<file path="src/rtl/mvau_inp_buf_ctrl_if.sv">
// Handshake and buffer-control bundle between the MVAU input-buffer
// sequencer, the upstream activation stream, the buffer and the compute stage.
interface mvau_inp_buf_ctrl_if #(
    parameter int BUF_ADDR = 16
);
    logic                in_v;
    logic                in_rdy;
    logic                out_rdy;
    logic                out_v;
    logic                wr_en;
    logic                rd_en;
    logic [BUF_ADDR-1:0] addr;
    logic                sf_last;
    logic                nf_last;
    logic                vec_done;

    // sequencer side
    modport master (
        input  in_v, out_rdy,
        output in_rdy, out_v, wr_en, rd_en, addr, sf_last, nf_last, vec_done
    );

    // environment side (stream source, buffer, compute stage)
    modport slave (
        output in_v, out_rdy,
        input  in_rdy, out_v, wr_en, rd_en, addr, sf_last, nf_last, vec_done
    );
endinterface

</file>
<file path="src/rtl/mvau_inp_buf_ctrl.sv">
// MVAU input-activation buffer sequencer. Fold 0 of every vector passes the
// upstream words straight through while writing them into the buffer; folds
// 1..NF-1 replay the same SF words from the buffer with the upstream stalled.
module mvau_inp_buf_ctrl #(
    parameter int SF       = 4,
    parameter int NF       = 3,
    parameter int BUF_ADDR = 16
) (
    input  logic               clk,
    input  logic               rst_n,
    mvau_inp_buf_ctrl_if.master bus
);
    localparam int SFW = (SF > 1) ? $clog2(SF) : 1;
    localparam int NFW = (NF > 1) ? $clog2(NF) : 1;

    typedef enum logic {
        S_WRITE = 1'b0,
        S_READ  = 1'b1
    } st_t;

    st_t            r_st;
    st_t            w_st_nxt;
    logic [SFW-1:0] r_sf_cnt;
    logic [NFW-1:0] r_nf_cnt;
    logic           r_vec_done;

    logic           w_sf_last;
    logic           w_nf_last;
    logic           w_out_v;
    logic           w_fire;

    assign w_sf_last = (r_sf_cnt == SFW'(SF - 1));
    assign w_nf_last = (r_nf_cnt == NFW'(NF - 1));
    assign w_fire    = w_out_v & bus.out_rdy;

    // state register
    always_ff @(posedge clk or negedge rst_n) begin
        if (!rst_n) r_st <= S_WRITE;
        else        r_st <= w_st_nxt;
    end

    // next state: only the last word of a fold can change the pass type
    always_comb begin
        w_st_nxt = r_st;
        if (w_fire && w_sf_last) begin
            case (r_st)
                S_WRITE: if (NF > 1) w_st_nxt = S_READ;
                S_READ:  if (w_nf_last) w_st_nxt = S_WRITE;
                default: w_st_nxt = S_WRITE;
            endcase
        end
    end

    // outputs: write pass is a transparent stream, read passes self-source
    always_comb begin
        w_out_v    = bus.in_v;
        bus.in_rdy = bus.out_rdy;
        bus.rd_en  = 1'b0;
        // no buffer writes while held in reset even though the stream looks ready
        bus.wr_en  = bus.in_v & bus.out_rdy & rst_n;
        if (r_st == S_READ) begin
            w_out_v    = 1'b1;
            bus.in_rdy = 1'b0;
            bus.rd_en  = 1'b1;
            bus.wr_en  = 1'b0;
        end
    end

    assign bus.out_v    = w_out_v;
    assign bus.addr     = BUF_ADDR'(r_sf_cnt);
    assign bus.sf_last  = w_sf_last;
    assign bus.nf_last  = w_nf_last;
    assign bus.vec_done = r_vec_done;

    // fold counters advance per consumed word, wrapping at the fold ends
    always_ff @(posedge clk or negedge rst_n) begin
        if (!rst_n) begin
            r_sf_cnt <= '0;
            r_nf_cnt <= '0;
        end else if (w_fire) begin
            r_sf_cnt <= w_sf_last ? '0 : r_sf_cnt + SFW'(1);
            if (w_sf_last) r_nf_cnt <= w_nf_last ? '0 : r_nf_cnt + NFW'(1);
        end
    end

    // one-cycle pulse after the final word of the final fold
    always_ff @(posedge clk or negedge rst_n) begin
        if (!rst_n) r_vec_done <= 1'b0;
        else        r_vec_done <= w_fire & w_sf_last & w_nf_last;
    end
endmodule
</file>
<file path="src/flat_wrapper.sv">
// flat-port wrapper written by rule: the top's interface ports become plain ports
module mvau_inp_buf_ctrl_flat 
#(
    parameter int SF       = 4,
    parameter int NF       = 3,
    parameter int BUF_ADDR = 16
)
  (clk, rst_n, bus_in_v, bus_out_rdy, bus_in_rdy, bus_out_v, bus_wr_en, bus_rd_en, bus_addr, bus_sf_last, bus_nf_last, bus_vec_done);
  mvau_inp_buf_ctrl_if #(.BUF_ADDR(BUF_ADDR)) bus_i ();
  input  logic clk;
  input  logic rst_n;
  input wire logic [$bits(bus_i.in_v)-1:0] bus_in_v;
  input wire logic [$bits(bus_i.out_rdy)-1:0] bus_out_rdy;
  output wire logic [$bits(bus_i.in_rdy)-1:0] bus_in_rdy;
  output wire logic [$bits(bus_i.out_v)-1:0] bus_out_v;
  output wire logic [$bits(bus_i.wr_en)-1:0] bus_wr_en;
  output wire logic [$bits(bus_i.rd_en)-1:0] bus_rd_en;
  output wire logic [$bits(bus_i.addr)-1:0] bus_addr;
  output wire logic [$bits(bus_i.sf_last)-1:0] bus_sf_last;
  output wire logic [$bits(bus_i.nf_last)-1:0] bus_nf_last;
  output wire logic [$bits(bus_i.vec_done)-1:0] bus_vec_done;
  assign bus_i.in_v = bus_in_v;
  assign bus_i.out_rdy = bus_out_rdy;
  assign bus_in_rdy = bus_i.in_rdy;
  assign bus_out_v = bus_i.out_v;
  assign bus_wr_en = bus_i.wr_en;
  assign bus_rd_en = bus_i.rd_en;
  assign bus_addr = bus_i.addr;
  assign bus_sf_last = bus_i.sf_last;
  assign bus_nf_last = bus_i.nf_last;
  assign bus_vec_done = bus_i.vec_done;
  mvau_inp_buf_ctrl #(.SF(SF), .NF(NF), .BUF_ADDR(BUF_ADDR)) u_core (.clk(clk), .rst_n(rst_n), .bus(bus_i));
endmodule
</file>
<file path="config.mk">
export PLATFORM = asap7
export DESIGN_NAME = mvau_inp_buf_ctrl_flat
export DESIGN_NICKNAME = d
export VERILOG_FILES = /design/src/rtl/mvau_inp_buf_ctrl_if.sv /design/src/rtl/mvau_inp_buf_ctrl.sv /design/src/flat_wrapper.sv
export SDC_FILE = /design/constraint.sdc
export NUM_CORES = 1
export LEC_CHECK = 0
export BUFFER_PORTS_ARGS = -buffer_cell BUFx2_ASAP7_75t_R
export CAP_MARGIN = 20
export CORE_AREA = 1.5 1.5 5.6 5.8
export CORNER = WC
export CTS_CLUSTER_SIZE = 10
export DETAILED_ROUTE_END_ITERATION = 8
export DIE_AREA = 0 0 7.1 7.3
export PLACE_DENSITY = 0.78
export SKIP_LAST_GASP = 1
export SYNTH_ARGS = -nofsm -noshare
export SYNTH_HDL_FRONTEND = slang
export SYNTH_SLANG_ARGS = --single-unit
</file>
<file path="constraint.sdc">
# times in ps, capacitances in fF
create_clock -name clk -period 270 [get_ports clk]
set_input_delay 67.5 -clock clk [delete_from_list [all_inputs] [get_ports clk]]
set_output_delay 67.5 -clock clk [all_outputs]
set_load 1 [all_outputs]
</file>
==> Yosys cells after proc, flatten, opt, wreduce, memory -nomap -nowiden <==
Index checks and enable logic that the tools add are counted.
{ "op_classes": {"addsub": 2, "eq_ne": 2, "muxes": 8, "bitwise_logic": 6, "n_reduce_logical": 2} }
{ "ops": {"columns": ["cell", "count"], "rows": [
  ["$and A1 B1 Y1", 5],
  ["$mux W1", 5],
  ["$add A2 B1 Y2 const B", 2],
  ["$eq A2 B2 Y1 const B", 2],
  ["$mux W2", 2],
  ["$pmux W1 S2", 1],
  ["$reduce_and A2 Y1", 1],
  ["$logic_and A1 B1 Y1", 1],
  ["$not A1 Y1", 1]
]} }
{ "totals": {"reg_bits": 6, "in_bits": 4, "out_inout_bits": 23, "elab_cells": 24} }

==> Longest topological paths before layout <==
Gate-level depths: netlist (run 1).
{ "depth": {"ltp_word": 4, "ltp_mapped": 5, "mapped_depth_nobuf": 4} }

==> Worst setup path after synthesis (run 1) <==
No wires, ideal clock.
{ "synth_path": {"kind": "register -> register", "from": "register u_core.r_sf_cnt[0]", "to": "register u_core.r_nf_cnt[0]", "setup_time_ps": 34.0, "arrival_ps": 253.4, "required_ps": 236.0, "slack_ps": -17.4, "path_stages_with_launch": 5, "path_buffers": 0, "period_less_slack_ps": 287.4, "cell_sequence": "DFFASRHQNx1 INVx2 OA211x2 NAND2x1 AO21x2"} }
{ "synth_via": {"elab_chain_cells": 2} }
{ "synth_lines": {"columns": ["element", "line", "source"], "rows": [
  ["from (decl)", "mvau_inp_buf_ctrl.sv:23", "logic [SFW-1:0] r_sf_cnt;"],
  ["from (signal assigned)", "mvau_inp_buf_ctrl.sv:81", "r_sf_cnt <= w_sf_last ? '0 : r_sf_cnt + SFW'(1);"],
  ["$eq A2 B2 Y1", "mvau_inp_buf_ctrl.sv:32", "assign w_sf_last = (r_sf_cnt == SFW'(SF - 1));"],
  ["$reduce_and A2 Y1 (no line)", null, null],
  ["to (signal assigned)", "mvau_inp_buf_ctrl.sv:82", "if (w_sf_last) r_nf_cnt <= w_nf_last ? '0 : r_nf_cnt + NFW'(1);"],
  ["to (decl)", "mvau_inp_buf_ctrl.sv:24", "logic [NFW-1:0] r_nf_cnt;"]
]} }
Every way passes these cells.
A chain may end at the register's enable or synchronous reset.

==> Final worst setup path (run 1) <==
{ "layout_path": {"from": "register u_core.r_st", "to": "output port bus_wr_en"} }
{ "layout_via": {"elab_chain_cells": 1} }
{ "layout_lines": {"columns": ["element", "line", "source"], "rows": [
  ["from (decl)", "mvau_inp_buf_ctrl.sv:21", "st_t r_st;"],
  ["from (signal assigned)", "mvau_inp_buf_ctrl.sv:39", "else r_st <= w_st_nxt;"],
  ["$mux W1", "mvau_inp_buf_ctrl.sv:61", "if (r_st == S_READ) begin"],
  ["to (decl)", "flat_wrapper.sv:16", "output wire logic [$bits(bus_i.wr_en)-1:0] bus_wr_en;"]
]} }
Every way passes these cells.

==> metrics.md, run 1 <==
| Metric | Value |
|---|---|
| Synthesis warning total | 1 |
| Maximum fanout count along the critical path | 3 |
| Switching share of power | around a third |
| Setup WS post-layout | -53.9 ps |
| M2 layer wirelength in the final routing | ~36 um |
| Master of the slowest instance on the critical path | DFFASRHQNx1 |
| Vias in the first global route | 495 |
| Critical path startpoint category | flop |
| Area share of the largest cell type after synthesis | 40.1% |
| Number of top-level pins | 27 |
| Maximum number of pins on one net before global-route repair | 7 |
| List of cells traversed by the critical path | AND2x2 -> AND3x1 -> BUFx3 |
| Worst reg2reg path startpoint | u_core.r_sf_cnt[0] |
| Flop and latch count out of synthesis | 6 |
| Failing checks | setup timing |
| Number of nets in the final layout | 88 |
| Router iterations before antenna repair | 2 |
| Maximum clock frequency | 3090 MHz |
| Number of buffers between clock root and the deepest sink | 2 |
| Result of the run | complete, but fails checks |
| First DRT Iteration DRCs | 4 |
| Fin. Hold Viols | 0 |
| Pwr per Cell Area | 15900 nW/um2 |
| Standard-cell rows | 15 |
| Share of total power in sequential cells | about 26% |
| Hold buffer count at CTS | 0 |
| Number of buffers inserted during clock tree synthesis | 3 |
| Total Wirelength | 141 um |
| Register-to-register setup slack | -32 ps |
| IR Drop Worst-Case VDD | 3.57 mV |
| Sequential fraction of the synthesis area | 40.1% |
| Endpoint of the worst register-to-register path | u_core.r_nf_cnt[0] |
| Class of the most critical hold timing path | primary input to asynchronous set/reset pin |
| Total routing resource utilization after global routing | between 3 and 4% |
| Min Clock Period, post-route | 324 ps |
| Area leader, netlist | DFFASRHQNx1 |
| Total placed instance area | approximately 7.6 um2 |
| # DRC | 0 |
| Total of fill cells in the finished design | 94 |
| Number of diodes added for antenna fixing | 0 |
| Residual overflow from global routing | 0 |
| Sequential standard cell area | 2.27 um2 |
| Setup Crit Path Kind | flop to output pin |
| Cell types occupying the most area after synthesis | DFFASRHQNx1 40%, BUFx2 18%, AND3x1 6.2%, AND2x2 4.6%, OA211x2 4.1% |
| Total design power | 144 uW |
| Synthesized instance count | between 40 and 50 |
| # clock sinks | 6 |
| Relative slew margins | about 82% |
| Post-Place Setup Slack | -14.4 ps |
| Clock slew at the register clock pins of the worst setup and hold paths | between 20 and 25 ps |
| Vias | 468 |
| Final setup vio count | 13 |
| Most common cell after layout, fill and taps aside | BUFx2 |
| Stage delay of the slowest cell on the critical path | 105 ps |
| Worst Reg2Reg Path Length in Cells | 5 |
| Period Utilization, post-route | 120% |
| Logic gate share of total power | 62.8% |
| Worst endpoint required time | 203 ps |
| Post-detailed-route wirelength per cell | between 1 and 1.5 um |
| Worst setup path endpoint | bus_wr_en |
| Post-DR vias/cell | between 4 and 5 |
| Maxcap violations | 0 |
| Fin area | 9.07 um2 |
| Die extent in x | 7.10 um |
| Worst path arrival time | between 200 and 300 ps |
| Worst clock skew | 3.04 ps |
| Detail Route M3 WL | 74 um |
| Reported net switching power | 49.3 uW |
| Avg Inst Size Synth | 0.121 um2 |
| Start point of the critical path | u_core.r_st |
| Transition time at the pin with the least slew margin | 56.6 ps |
| Share of the core filled with cells | 55.3% |
| Internal Dissipation | 94.7 uW |
| Die area | 51.8 um2 |
| Fraction of layout cells with a size suffix above 1 | a little under three fifths |
| Vertical die dimension | 7.30 um |
| Clock tree from TritonCTS | done |
| Number of port buffers | 12 |
| H-tree level count | 1 |
| Count of distinct cell types in the synthesized netlist | 17 |
| Kind of end point of the critical path | output pin |
| Clk network pwr share | between 10 and 15% |
| Buffer cell driving the clock tree root | BUFx2 |
| Leak Pwr | roughly 100 nW |
| Sum Neg Setup Slack | -360 ps |
| Core area | 16.4 um2 |
| Post-Syn Area | 5.67 um2 |
| Count of nets left with antenna violations after detail routing | 0 |
| Layout Area Growth over Synthesis | 59.9% |
| Routed wire length on M4 | 18 um |
| DPL Wire Length | 111 um |
| Last weighted congestion value of the routability-driven placer | 0.517 |
| Clk Latency, worst-skew pair | 54 ps |
| Effective utilization at floorplan | 34.6% |
| Final Slew Violations | 0 |
| Wire length of the first global-routing pass | 220 um |
| Setup repair after global routing missed its margin | true |
| Area taken by multi-input logic gates | a little over 2 um2 |
| Commonest cells after routing, fill and taps aside | 22 x BUFx2, 14 x TIELOx1, 6 x BUFx3, 6 x DFFASRHQNx1, 6 x TIEHIx1 |
-- metal layers --
metal,part of all wire [%],track usage [%],up-vias
M4,13,2.68,25
M7,0,0,-
M2,26,5.29,227
M1,-,-,177
M3,52,7.76,39
M6,0,0,0
M5,7.8,2.29,0
-- stage by stage --
step,hold slack [ps],std cells
after CTS,34.4,108
after global routing,32.5,112
final,33.7,112
after floorplan,39.3,65
after detailed placement,92.4,97
after global placement,92.4,97
-- power by group through the flow --
| stage | registers, mW | clock network (mW) | logic [mW] |
|---|---|---|---|
| 2_1_floorplan | 0.0398 | 0 | 0.0398 |
| 3_3_place_gp | 0.0400 | 0 | 0.0554 |
| 3_5_place_dp | 0.0404 | 0 | 0.0563 |
| 4_1_cts | 0.0372 | 0.0166 | 0.0838 |
| 5_1_grt | 0.0377 | 0.0180 | 0.0948 |
| 6_report | 0.0371 | 0.0166 | 0.0905 |
-- state kept, by name (all words and copies together) (netlist names) --
name	flops
u_core.bus.vec_done	1
u_core.r_st	1
u_core.r_sf_cnt	2
u_core.r_nf_cnt	2
-- synthesized netlist by cell type --
cell	number
DFFASRHQNx1	6
AOI21x1	1
XNOR2x2	1
AND2x2	3
OR2x2	1
BUFx3	1
TIELOx1	1
INVx2	2
NAND2x1	2
NOR2x2	1
XNOR2x1	1
AND3x1	4
TIEHIx1	1
AO21x2	2
INVx1	4
OA211x2	2
BUFx2	14
-- final cells by class --
type | count | area share (%)
tie cells | 20 | 9.65
flip-flops and latches | 6 | 25.1
clock buffers | 3 | 2.41
repair buffers | 29 | 27.5
inverters | 6 | 3.38
multi-input cells | 18 | 22.3
well taps | 30 | 9.65
-- what timing repair did --
action                                  CTS  global route
pin swaps                                 3             4
gates resized for setup                  12             1
setup buffers                             8             4
endpoints found under the setup margin   11            13
-- critical path, delay by kind of cell, from the launching register on --
kind | cells | cell delay [ps]
DFF | 1 | 105
buffers and inverters | 1 | 27
and+or+nand+nor | 2 | 70
-- logic make-up after synthesis --
logic type,Yosys count,share of synthesized area [%]
flops,6,40.1
buf+inv,21,24.7
xor+xnor,2,5.91
compound gates,5,9.77
other cells,2,1.54
simple gates,11,18.0
-- worst min-delay path by stage --
stage	startpoint	end	slack, ps	cells past startpoint
floorplan	rst_n	u_core.bus.vec_done	39	0
global placement	rst_n	u_core.r_nf_cnt[1]	92	2
detailed placement	rst_n	u_core.r_sf_cnt[0]	92	2
CTS	rst_n	u_core.r_sf_cnt[0]	34	2
global route	rst_n	u_core.r_sf_cnt[1]	33	2
finish	rst_n	u_core.r_sf_cnt[0]	34	2
No activity file was read; power rests on OpenSTA's default activity.
==> inputs of run 2 (changes only) <==
CORE_AREA = 1 1 5.1 5.3   (was 1.5 1.5 5.6 5.8)
DIE_AREA = 0 0 6.1 6.3   (was 0 0 7.1 7.3)
==> run 2 against run 1 <==
Effect of this change: the flow still finishes with violations (setup timing); first-iteration DRC count shrank 25%; final area grew 0.96%; clock-buffer cell count is the same; die area shrank 26%; hold slack gained 2.8 ps; critical endpoint unchanged.
==> metrics.md, run 2 (synthesized netlist as in run 1, its figures left out) <==
| Metric | Value |
|---|---|
| Number of nets in the final layout | 88 |
| Post-layout instance count excluding filler cells | 112 |
| IR Drop Worst-Case VDD | 3.29 mV |
| Buffer cell driving the clock tree root | BUFx2 |
| Critical path startpoint category | flop |
| Worst path arrival time | 263 ps |
| Hold buffer count at CTS | 0 |
| Clock slew at the register clock pins of the worst setup and hold paths | about 20 ps |
| Total routing resource utilization after global routing | 4.65% |
| Switching share of power | roughly a third |
| Final Slew Violations | 0 |
| Class of the most critical hold timing path | primary input to asynchronous set/reset pin |
| Count of nets left with antenna violations after detail routing | 0 |
| First DRT Iteration DRCs | 3 |
| Failing checks | setup timing |
| Pwr per Cell Area | 16000 nW/um2 |
| Master of the slowest instance on the critical path | DFFASRHQNx1 |
| Effective utilization at floorplan | 34.6% |
| Layout Area Growth over Synthesis | 61.4% |
| Vertical die dimension | 6.30 um |
| Setup repair after global routing missed its margin | true |
| DPL Wire Length | 99.1 um |
| Worst endpoint required time | ~200 ps |
| Min Clock Period, post-route | 330 ps |
| # clock sinks | 6 |
| Clk network pwr share | 11.1% |
| Reported net switching power | 49.8 uW |
| Relative slew margins | 80.1% |
| Die area | 38.4 um2 |
| Setup WS post-layout | -60.3 ps |
| Post-detailed-route wirelength per cell | 1.28 um |
| Top flop regs | u_core.r_nf_cnt x2, u_core.r_sf_cnt x2 |
| Wire length of the first global-routing pass | 215 um |
| List of cells traversed by the critical path | AND2x2 -> AND3x1 -> BUFx3 |
| Fraction of layout cells with a size suffix above 1 | 57.3% |
| Stage delay of the slowest cell on the critical path | 110 ps |
| Internal Dissipation | 96.2 uW |
| Die extent in x | 6.10 um |
| Core area | 16.4 um2 |
| Maximum clock frequency | 3030 MHz |
| Number of top-level pins | 27 |
| Fin. Hold Viols | 0 |
| Clk Latency, worst-skew pair | 52 ps |
| Residual overflow from global routing | 0 |
| Commonest cells after routing, fill and taps aside | 20 x BUFx2, 14 x TIELOx1, 7 x BUFx3 |
| Total Wirelength | about 140 um |
| Post-DR vias/cell | 4.59 |
| Logic gate share of total power | 63.1% |
| Number of cells in the design after placement | 97 |
| Vias | 514 |
| # DRC | 0 |
| Result of the run | complete, but fails checks |
| Worst clock skew | around 2.7 ps |
| Number of buffers inserted during clock tree synthesis | 3 |
| Last weighted congestion value of the routability-driven placer | 0.513 |
| Share of the core filled with cells | 55.8% |
| Kind of end point of the critical path | output pin |
| Count of buffering cells on the critical path with inverters included | 1 |
| Setup Crit Path Kind | flop to output pin |
| CP top delay family | flip-flops |
| Number of port buffers | 12 |
| Most common cell after layout, fill and taps aside | BUFx2 |
| Maxcap violations | 0 |
| Maximum fanout count along the critical path | 3 |
| Final setup vio count | 13 |
| Total design power | roughly 150 uW |
| Clock tree from TritonCTS | done |
| Number of buffers between clock root and the deepest sink | 2 |
| Number of diodes added for antenna fixing | 0 |
| Leak Pwr | 101 nW |
| Transition time at the pin with the least slew margin | 63.7 ps |
| H-tree level count | 1 |
| Standard-cell rows | 15 |
| Maximum number of pins on one net before global-route repair | 7 |
| Period Utilization, post-route | 122% |
| Share of total power in sequential cells | 25.9% |
| Vias in the first global route | 495 |
| Router iterations before antenna repair | 2 |
[run 2: cell count changes in the layout (fill, tap and decap cells not counted)]
cell,delta
BUFx3,+1
BUFx6f,+1
BUFx2,-2
[run 2: metrics by stage]
stage	setup TNS [ps]	setup slack, ps	instance area (um2)	hold WS (ps)
floorplan	-18.0	-7.66	6.63	39.3
global placement	-29.7	-9.40	7.58	92.3
detailed placement	-44.7	-13.9	7.58	93.2
CTS	-395	-64.4	8.78	36.7
global route	-462	-66.8	9.16	35.0
finish	-387	-60.3	9.16	36.5
[run 2: worst reg2reg max path: stages, from the launching register on]
cell and delay, ps:
DFFASRHQNx1 110, INVx2 25, BUFx6f 30, OA211x2 45, AND3x1 40, AO21x2 25
[run 2: path summary, 6_finish.rpt]
| path | from | to | cells after the start | slack (ps) |
|---|---|---|---|---|
| worst max-delay path | u_core.r_st | bus_wr_en | 3 | -60 |
| worst min register to register | u_core.r_nf_cnt[0] | u_core.r_nf_cnt[0] | 2 | 122 |
| worst max register to register | u_core.r_st | u_core.r_nf_cnt[1] | 5 | -36 |
| worst min-delay path | rst_n | u_core.r_sf_cnt[0] | 2 | 36 |
| min in group clk | bus_out_rdy | u_core.r_sf_cnt[0] | 4 | 86 |
| max in group asynchronous | rst_n | u_core.bus.vec_done | 2 | 216 |
[run 2: power groups by stage]
stage	Clock, mW	Sequential [mW]	Combinational [mW]
after detailed placement	0	0.0408	0.0556
final	0.0161	0.0378	0.0921
after global placement	0	0.0404	0.0548
after floorplan	0	0.0398	0.0398
after global routing	0.0172	0.0382	0.0959
after CTS	0.0163	0.0379	0.0822
[run 2: timing repair]
action                                  in CTS  in global routing
pin swaps                                    7                  2
endpoints found under the hold margin        0                  0
setup buffers                                8                  4
resized for setup                           13                  3
cloned                                       0                  0
endpoints found under the setup margin      11                 14
[run 2: layer usage]
layer / wire (um) / vias to the layer above / GRT usage, %
M7: 0 / - / 0
M6: 0 / 0 / 0
M5: 8 / 0 / 2.61
M4: 19 / 18 / 3.33
M3: 76 / 53 / 9.19
M2: 38 / 266 / 7.76
M1: - / 177 / -
[run 2: layout make-up]
type                            count  area, um2
Inverter                            6      0.306
Tap cell                           30      0.875
Fill cell                          98       7.25
Timing Repair Buffer               29       2.58
Multi-Input combinational cell     18       2.03
Clock buffer                        3      0.219
Sequential cell                     6       2.27
Tie cell                           20      0.875
==> inputs of run 3 (changes only) <==
ABC_AREA = 1   (was not set)
PLACE_DENSITY = 0.82   (was 0.78)
==> run 3 against run 2 <==
Effect of this change: the run still ends with setup timing unresolved; via count down 2.1%; sequential share of layout area is 0.50 points lower; global-route usage decreased by 0.19 points; synthesized cell count increased by 13%; total power is 8.8% higher; cell count increased by 5.4%; clock skew rose by 0.058 ps; wire length is 11% lower; worst setup slack improved by 15 ps; clock-buffer cell count is the same; critical path depth rose by 1; largest cell class is now multi-input combinational cells; highest routed layer unchanged.
==> metrics.md, run 3 <==
| Metric | Value |
|---|---|
| Critical path startpoint category | flop |
| # clock sinks | 6 |
| Die extent in x | between 6 and 7 um |
| Worst Reg2Reg Path Length in Cells | 6 |
| Worst path arrival time | between 200 and 250 ps |
| Relative slew margins | 71.9% |
| Worst endpoint required time | around 200 ps |
| Clock tree from TritonCTS | done |
| Worst clock skew | around 2.8 ps |
| Buffer cell driving the clock tree root | BUFx2 |
| Fraction of layout cells with a size suffix above 1 | a little over two fifths |
| Number of buffers inserted during clock tree synthesis | 3 |
| Setup WS post-layout | -45.5 ps |
| Top_reg_cell synth | DFFASRHQNx1 |
| Transition time at the pin with the least slew margin | 90.0 ps |
| Final Slew Violations | 0 |
| Commonest cells after routing, fill and taps aside | 23 x BUFx2, 14 x TIELOx1, 7 x OAI21x1 |
| IR Drop Worst-Case VDD | 5.13 mV |
| Flop and latch count out of synthesis | 6 |
| Avg Inst Size Synth | 0.116 um2 |
| Final setup vio count | 14 |
| Hold buffer count at CTS | 0 |
| Fraction of the mapped netlist area in compound gates | 17.1% |
| Share of synthesized cell area in full adder, half adder and majority cells | 0% |
| Vias | approximately 500 |
| Class of the most critical hold timing path | primary input to asynchronous set/reset pin |
| Count of distinct cell types in the synthesized netlist | 15 |
| Router iterations before antenna repair | 1 |
| Failing checks | setup timing |
| Setup Crit Path Kind | flop to output pin |
| Worst reg2reg path startpoint | u_core.r_st |
| Min Clock Period, post-route | 316 ps |
| Effective utilization at floorplan | 37.4% |
| Area leader, netlist | DFFASRHQNx1 |
| Sequential fraction of the synthesis area | 37.1% |
| Post-Syn Area | 6.14 um2 |
| Number of diodes added for antenna fixing | 0 |
| Clock slew at the register clock pins of the worst setup and hold paths | around 21 ps |
| Total routing resource utilization after global routing | 4.45% |
| Die area | about 38 um2 |
| Count of nets left with antenna violations after detail routing | 0 |
| Fin. Hold Viols | 0 |
| Number of buffers between clock root and the deepest sink | 2 |
| Clk Latency, worst-skew pair | 53 ps |
| Vias in the first global route | just over 500 |
| Fin area | around 9.3 um2 |
| Setup repair after global routing missed its margin | true |
| Cell types occupying the most area after synthesis | DFFASRHQNx1 37%, BUFx2 17%, OAI21x1 13%, NAND2x1 7.1%, INVx1 5.0% |
| First DRT Iteration DRCs | 0 |
| Synth cell count leaders | 14 x BUFx2, 7 x INVx1, 7 x OAI21x1, 6 x DFFASRHQNx1, 5 x NAND2x1 |
| Most used standard cell by instance count after synthesis | BUFx2 |
| Number of top-level pins | 27 |
| Kind of end point of the critical path | output pin |
| Total placed instance area | 8.02 um2 |
| Most common cell after layout, fill and taps aside | BUFx2 |
| Core area | 16.4 um2 |
| Maximum fanout count along the critical path | 3 |
| Simple-gate area share of the yosys netlist | 18.1% |
| Async SR Flop Fraction | 100% |
| Result of the run | complete, but fails checks |
| Leak Pwr | 85.2 nW |
| Maximum number of pins on one net before global-route repair | 7 |
| Maxcap violations | 0 |
| Standard-cell rows | 15 |
| Total Wirelength | 127 um |
| Number of port buffers | 12 |
| Synthesis warning total | 1 |
| Area share of the largest cell type after synthesis | 37.1% |
| Layout Area Growth over Synthesis | 52.3% |
| Endpoint of the worst register-to-register path | u_core.r_sf_cnt[1] |
| Period Utilization, post-route | 117% |
| Vertical die dimension | 6.30 um |
| Main combinational cell family by area after synthesis | buffers and inverters |
| Wire length of the first global-routing pass | between 200 and 250 um |
| Top flop regs | u_core.r_nf_cnt x2, u_core.r_sf_cnt x2 |
| Tightest hold margin | ~39 ps |
| Share of the core filled with cells | ~57% |
| Pwr per Cell Area | 17000 nW/um2 |
| Fraction of synthesized cell area in xor and xnor cells | under 10% |
| Number of nets in the final layout | 94 |
| # DRC | 0 |
| Residual overflow from global routing | 0 |
| Post-detailed-route wirelength per cell | 1.08 um |
| Post-DR vias/cell | 4.26 |
| DPL Wire Length | ~98 um |
| Last weighted congestion value of the routability-driven placer | 0.479 |
| Register-to-register setup slack | -35 ps |
| Synthesized instance count | 53 |
| Maximum clock frequency | about 3200 MHz |
| H-tree level count | 1 |
-- run 3: changes by cell type after synthesis, moves of 2 or more --
| cell | delta |
|---|---|
| NAND2x1 | +3 |
| NOR2x1 | +2 |
| AO21x2 | -2 |
| AND2x2 | -2 |
| OAI21x1 | +7 |
| OA211x2 | -2 |
| INVx1 | +3 |
-- run 3: worst max-delay path, stage by stage (launching register included) --
cell,delay [ps]
DFFASRHQNx1,98
BUFx3,41
INVx3,12
BUFx6f,22
BUFx6f,20
-- run 3: worst max-delay path by stage --
stage / end / depth (start not counted) / start / slack (ps)
floorplan: u_core.r_sf_cnt[0] / 3 / u_core.r_st / 3
global placement: bus_wr_en / 3 / u_core.r_st / -11
detailed placement: bus_wr_en / 3 / u_core.r_st / -13
CTS: bus_rd_en / 4 / u_core.r_st / -47
global route: bus_rd_en / 4 / u_core.r_st / -55
finish: bus_rd_en / 4 / u_core.r_st / -46
-- run 3: per-stage QoR --
step                power, mW  setup WS, ps  instances  TNS, ps
detailed placement      0.114         -13.4        103    -14.7
global placement        0.113         -10.9        103    -10.9
CTS                     0.154         -46.8        116     -353
global route            0.166         -55.2        118     -489
floorplan              0.0907          2.72         71        0
finish                  0.159         -45.5        118     -363
-- run 3: cell families (layout without fill, tap and decap cells) --
kind of cell / after synthesis / count (layout)
AND/OR/NAND/NOR: 12 / 12
flip-flops: 6 / 6
AO/OA/AOI/OAI: 9 / 9
XOR/XNOR: 1 / 1
buffers and inverters: 23 / 40
other: 2 / 20
-- run 3: layout make-up --
cell class	count	area, um2
tie	20	0.875
multi-input combinational	22	2.38
fill	107	7.06
inverter	9	0.452
tap	30	0.875
timing repair buffer	28	2.27
sequential	6	2.27
clock buffer	3	0.219
-- run 3: power by group --
part / switching (mW) / internal (mW)
Combinational: 0.0477 / 0.0546
Sequential: 0.00804 / 0.0321
Clock: 0.00754 / 0.00877
Total: 0.0633 / 0.0955
-- run 3: repair_timing --
action,CTS,global route
setup buffers,10,2
pin swaps,1,4
endpoints found under the setup margin,10,13
gates resized for setup,6,3
gates cloned,0,0
-- run 3: routing by layer --
metal / GRT usage, % / wire (um)
M7: 0 / 0
M6: 0 / 0
M5: 2.61 / 7
M4: 3.21 / 24
M3: 8.06 / 56
M2: 8.28 / 39
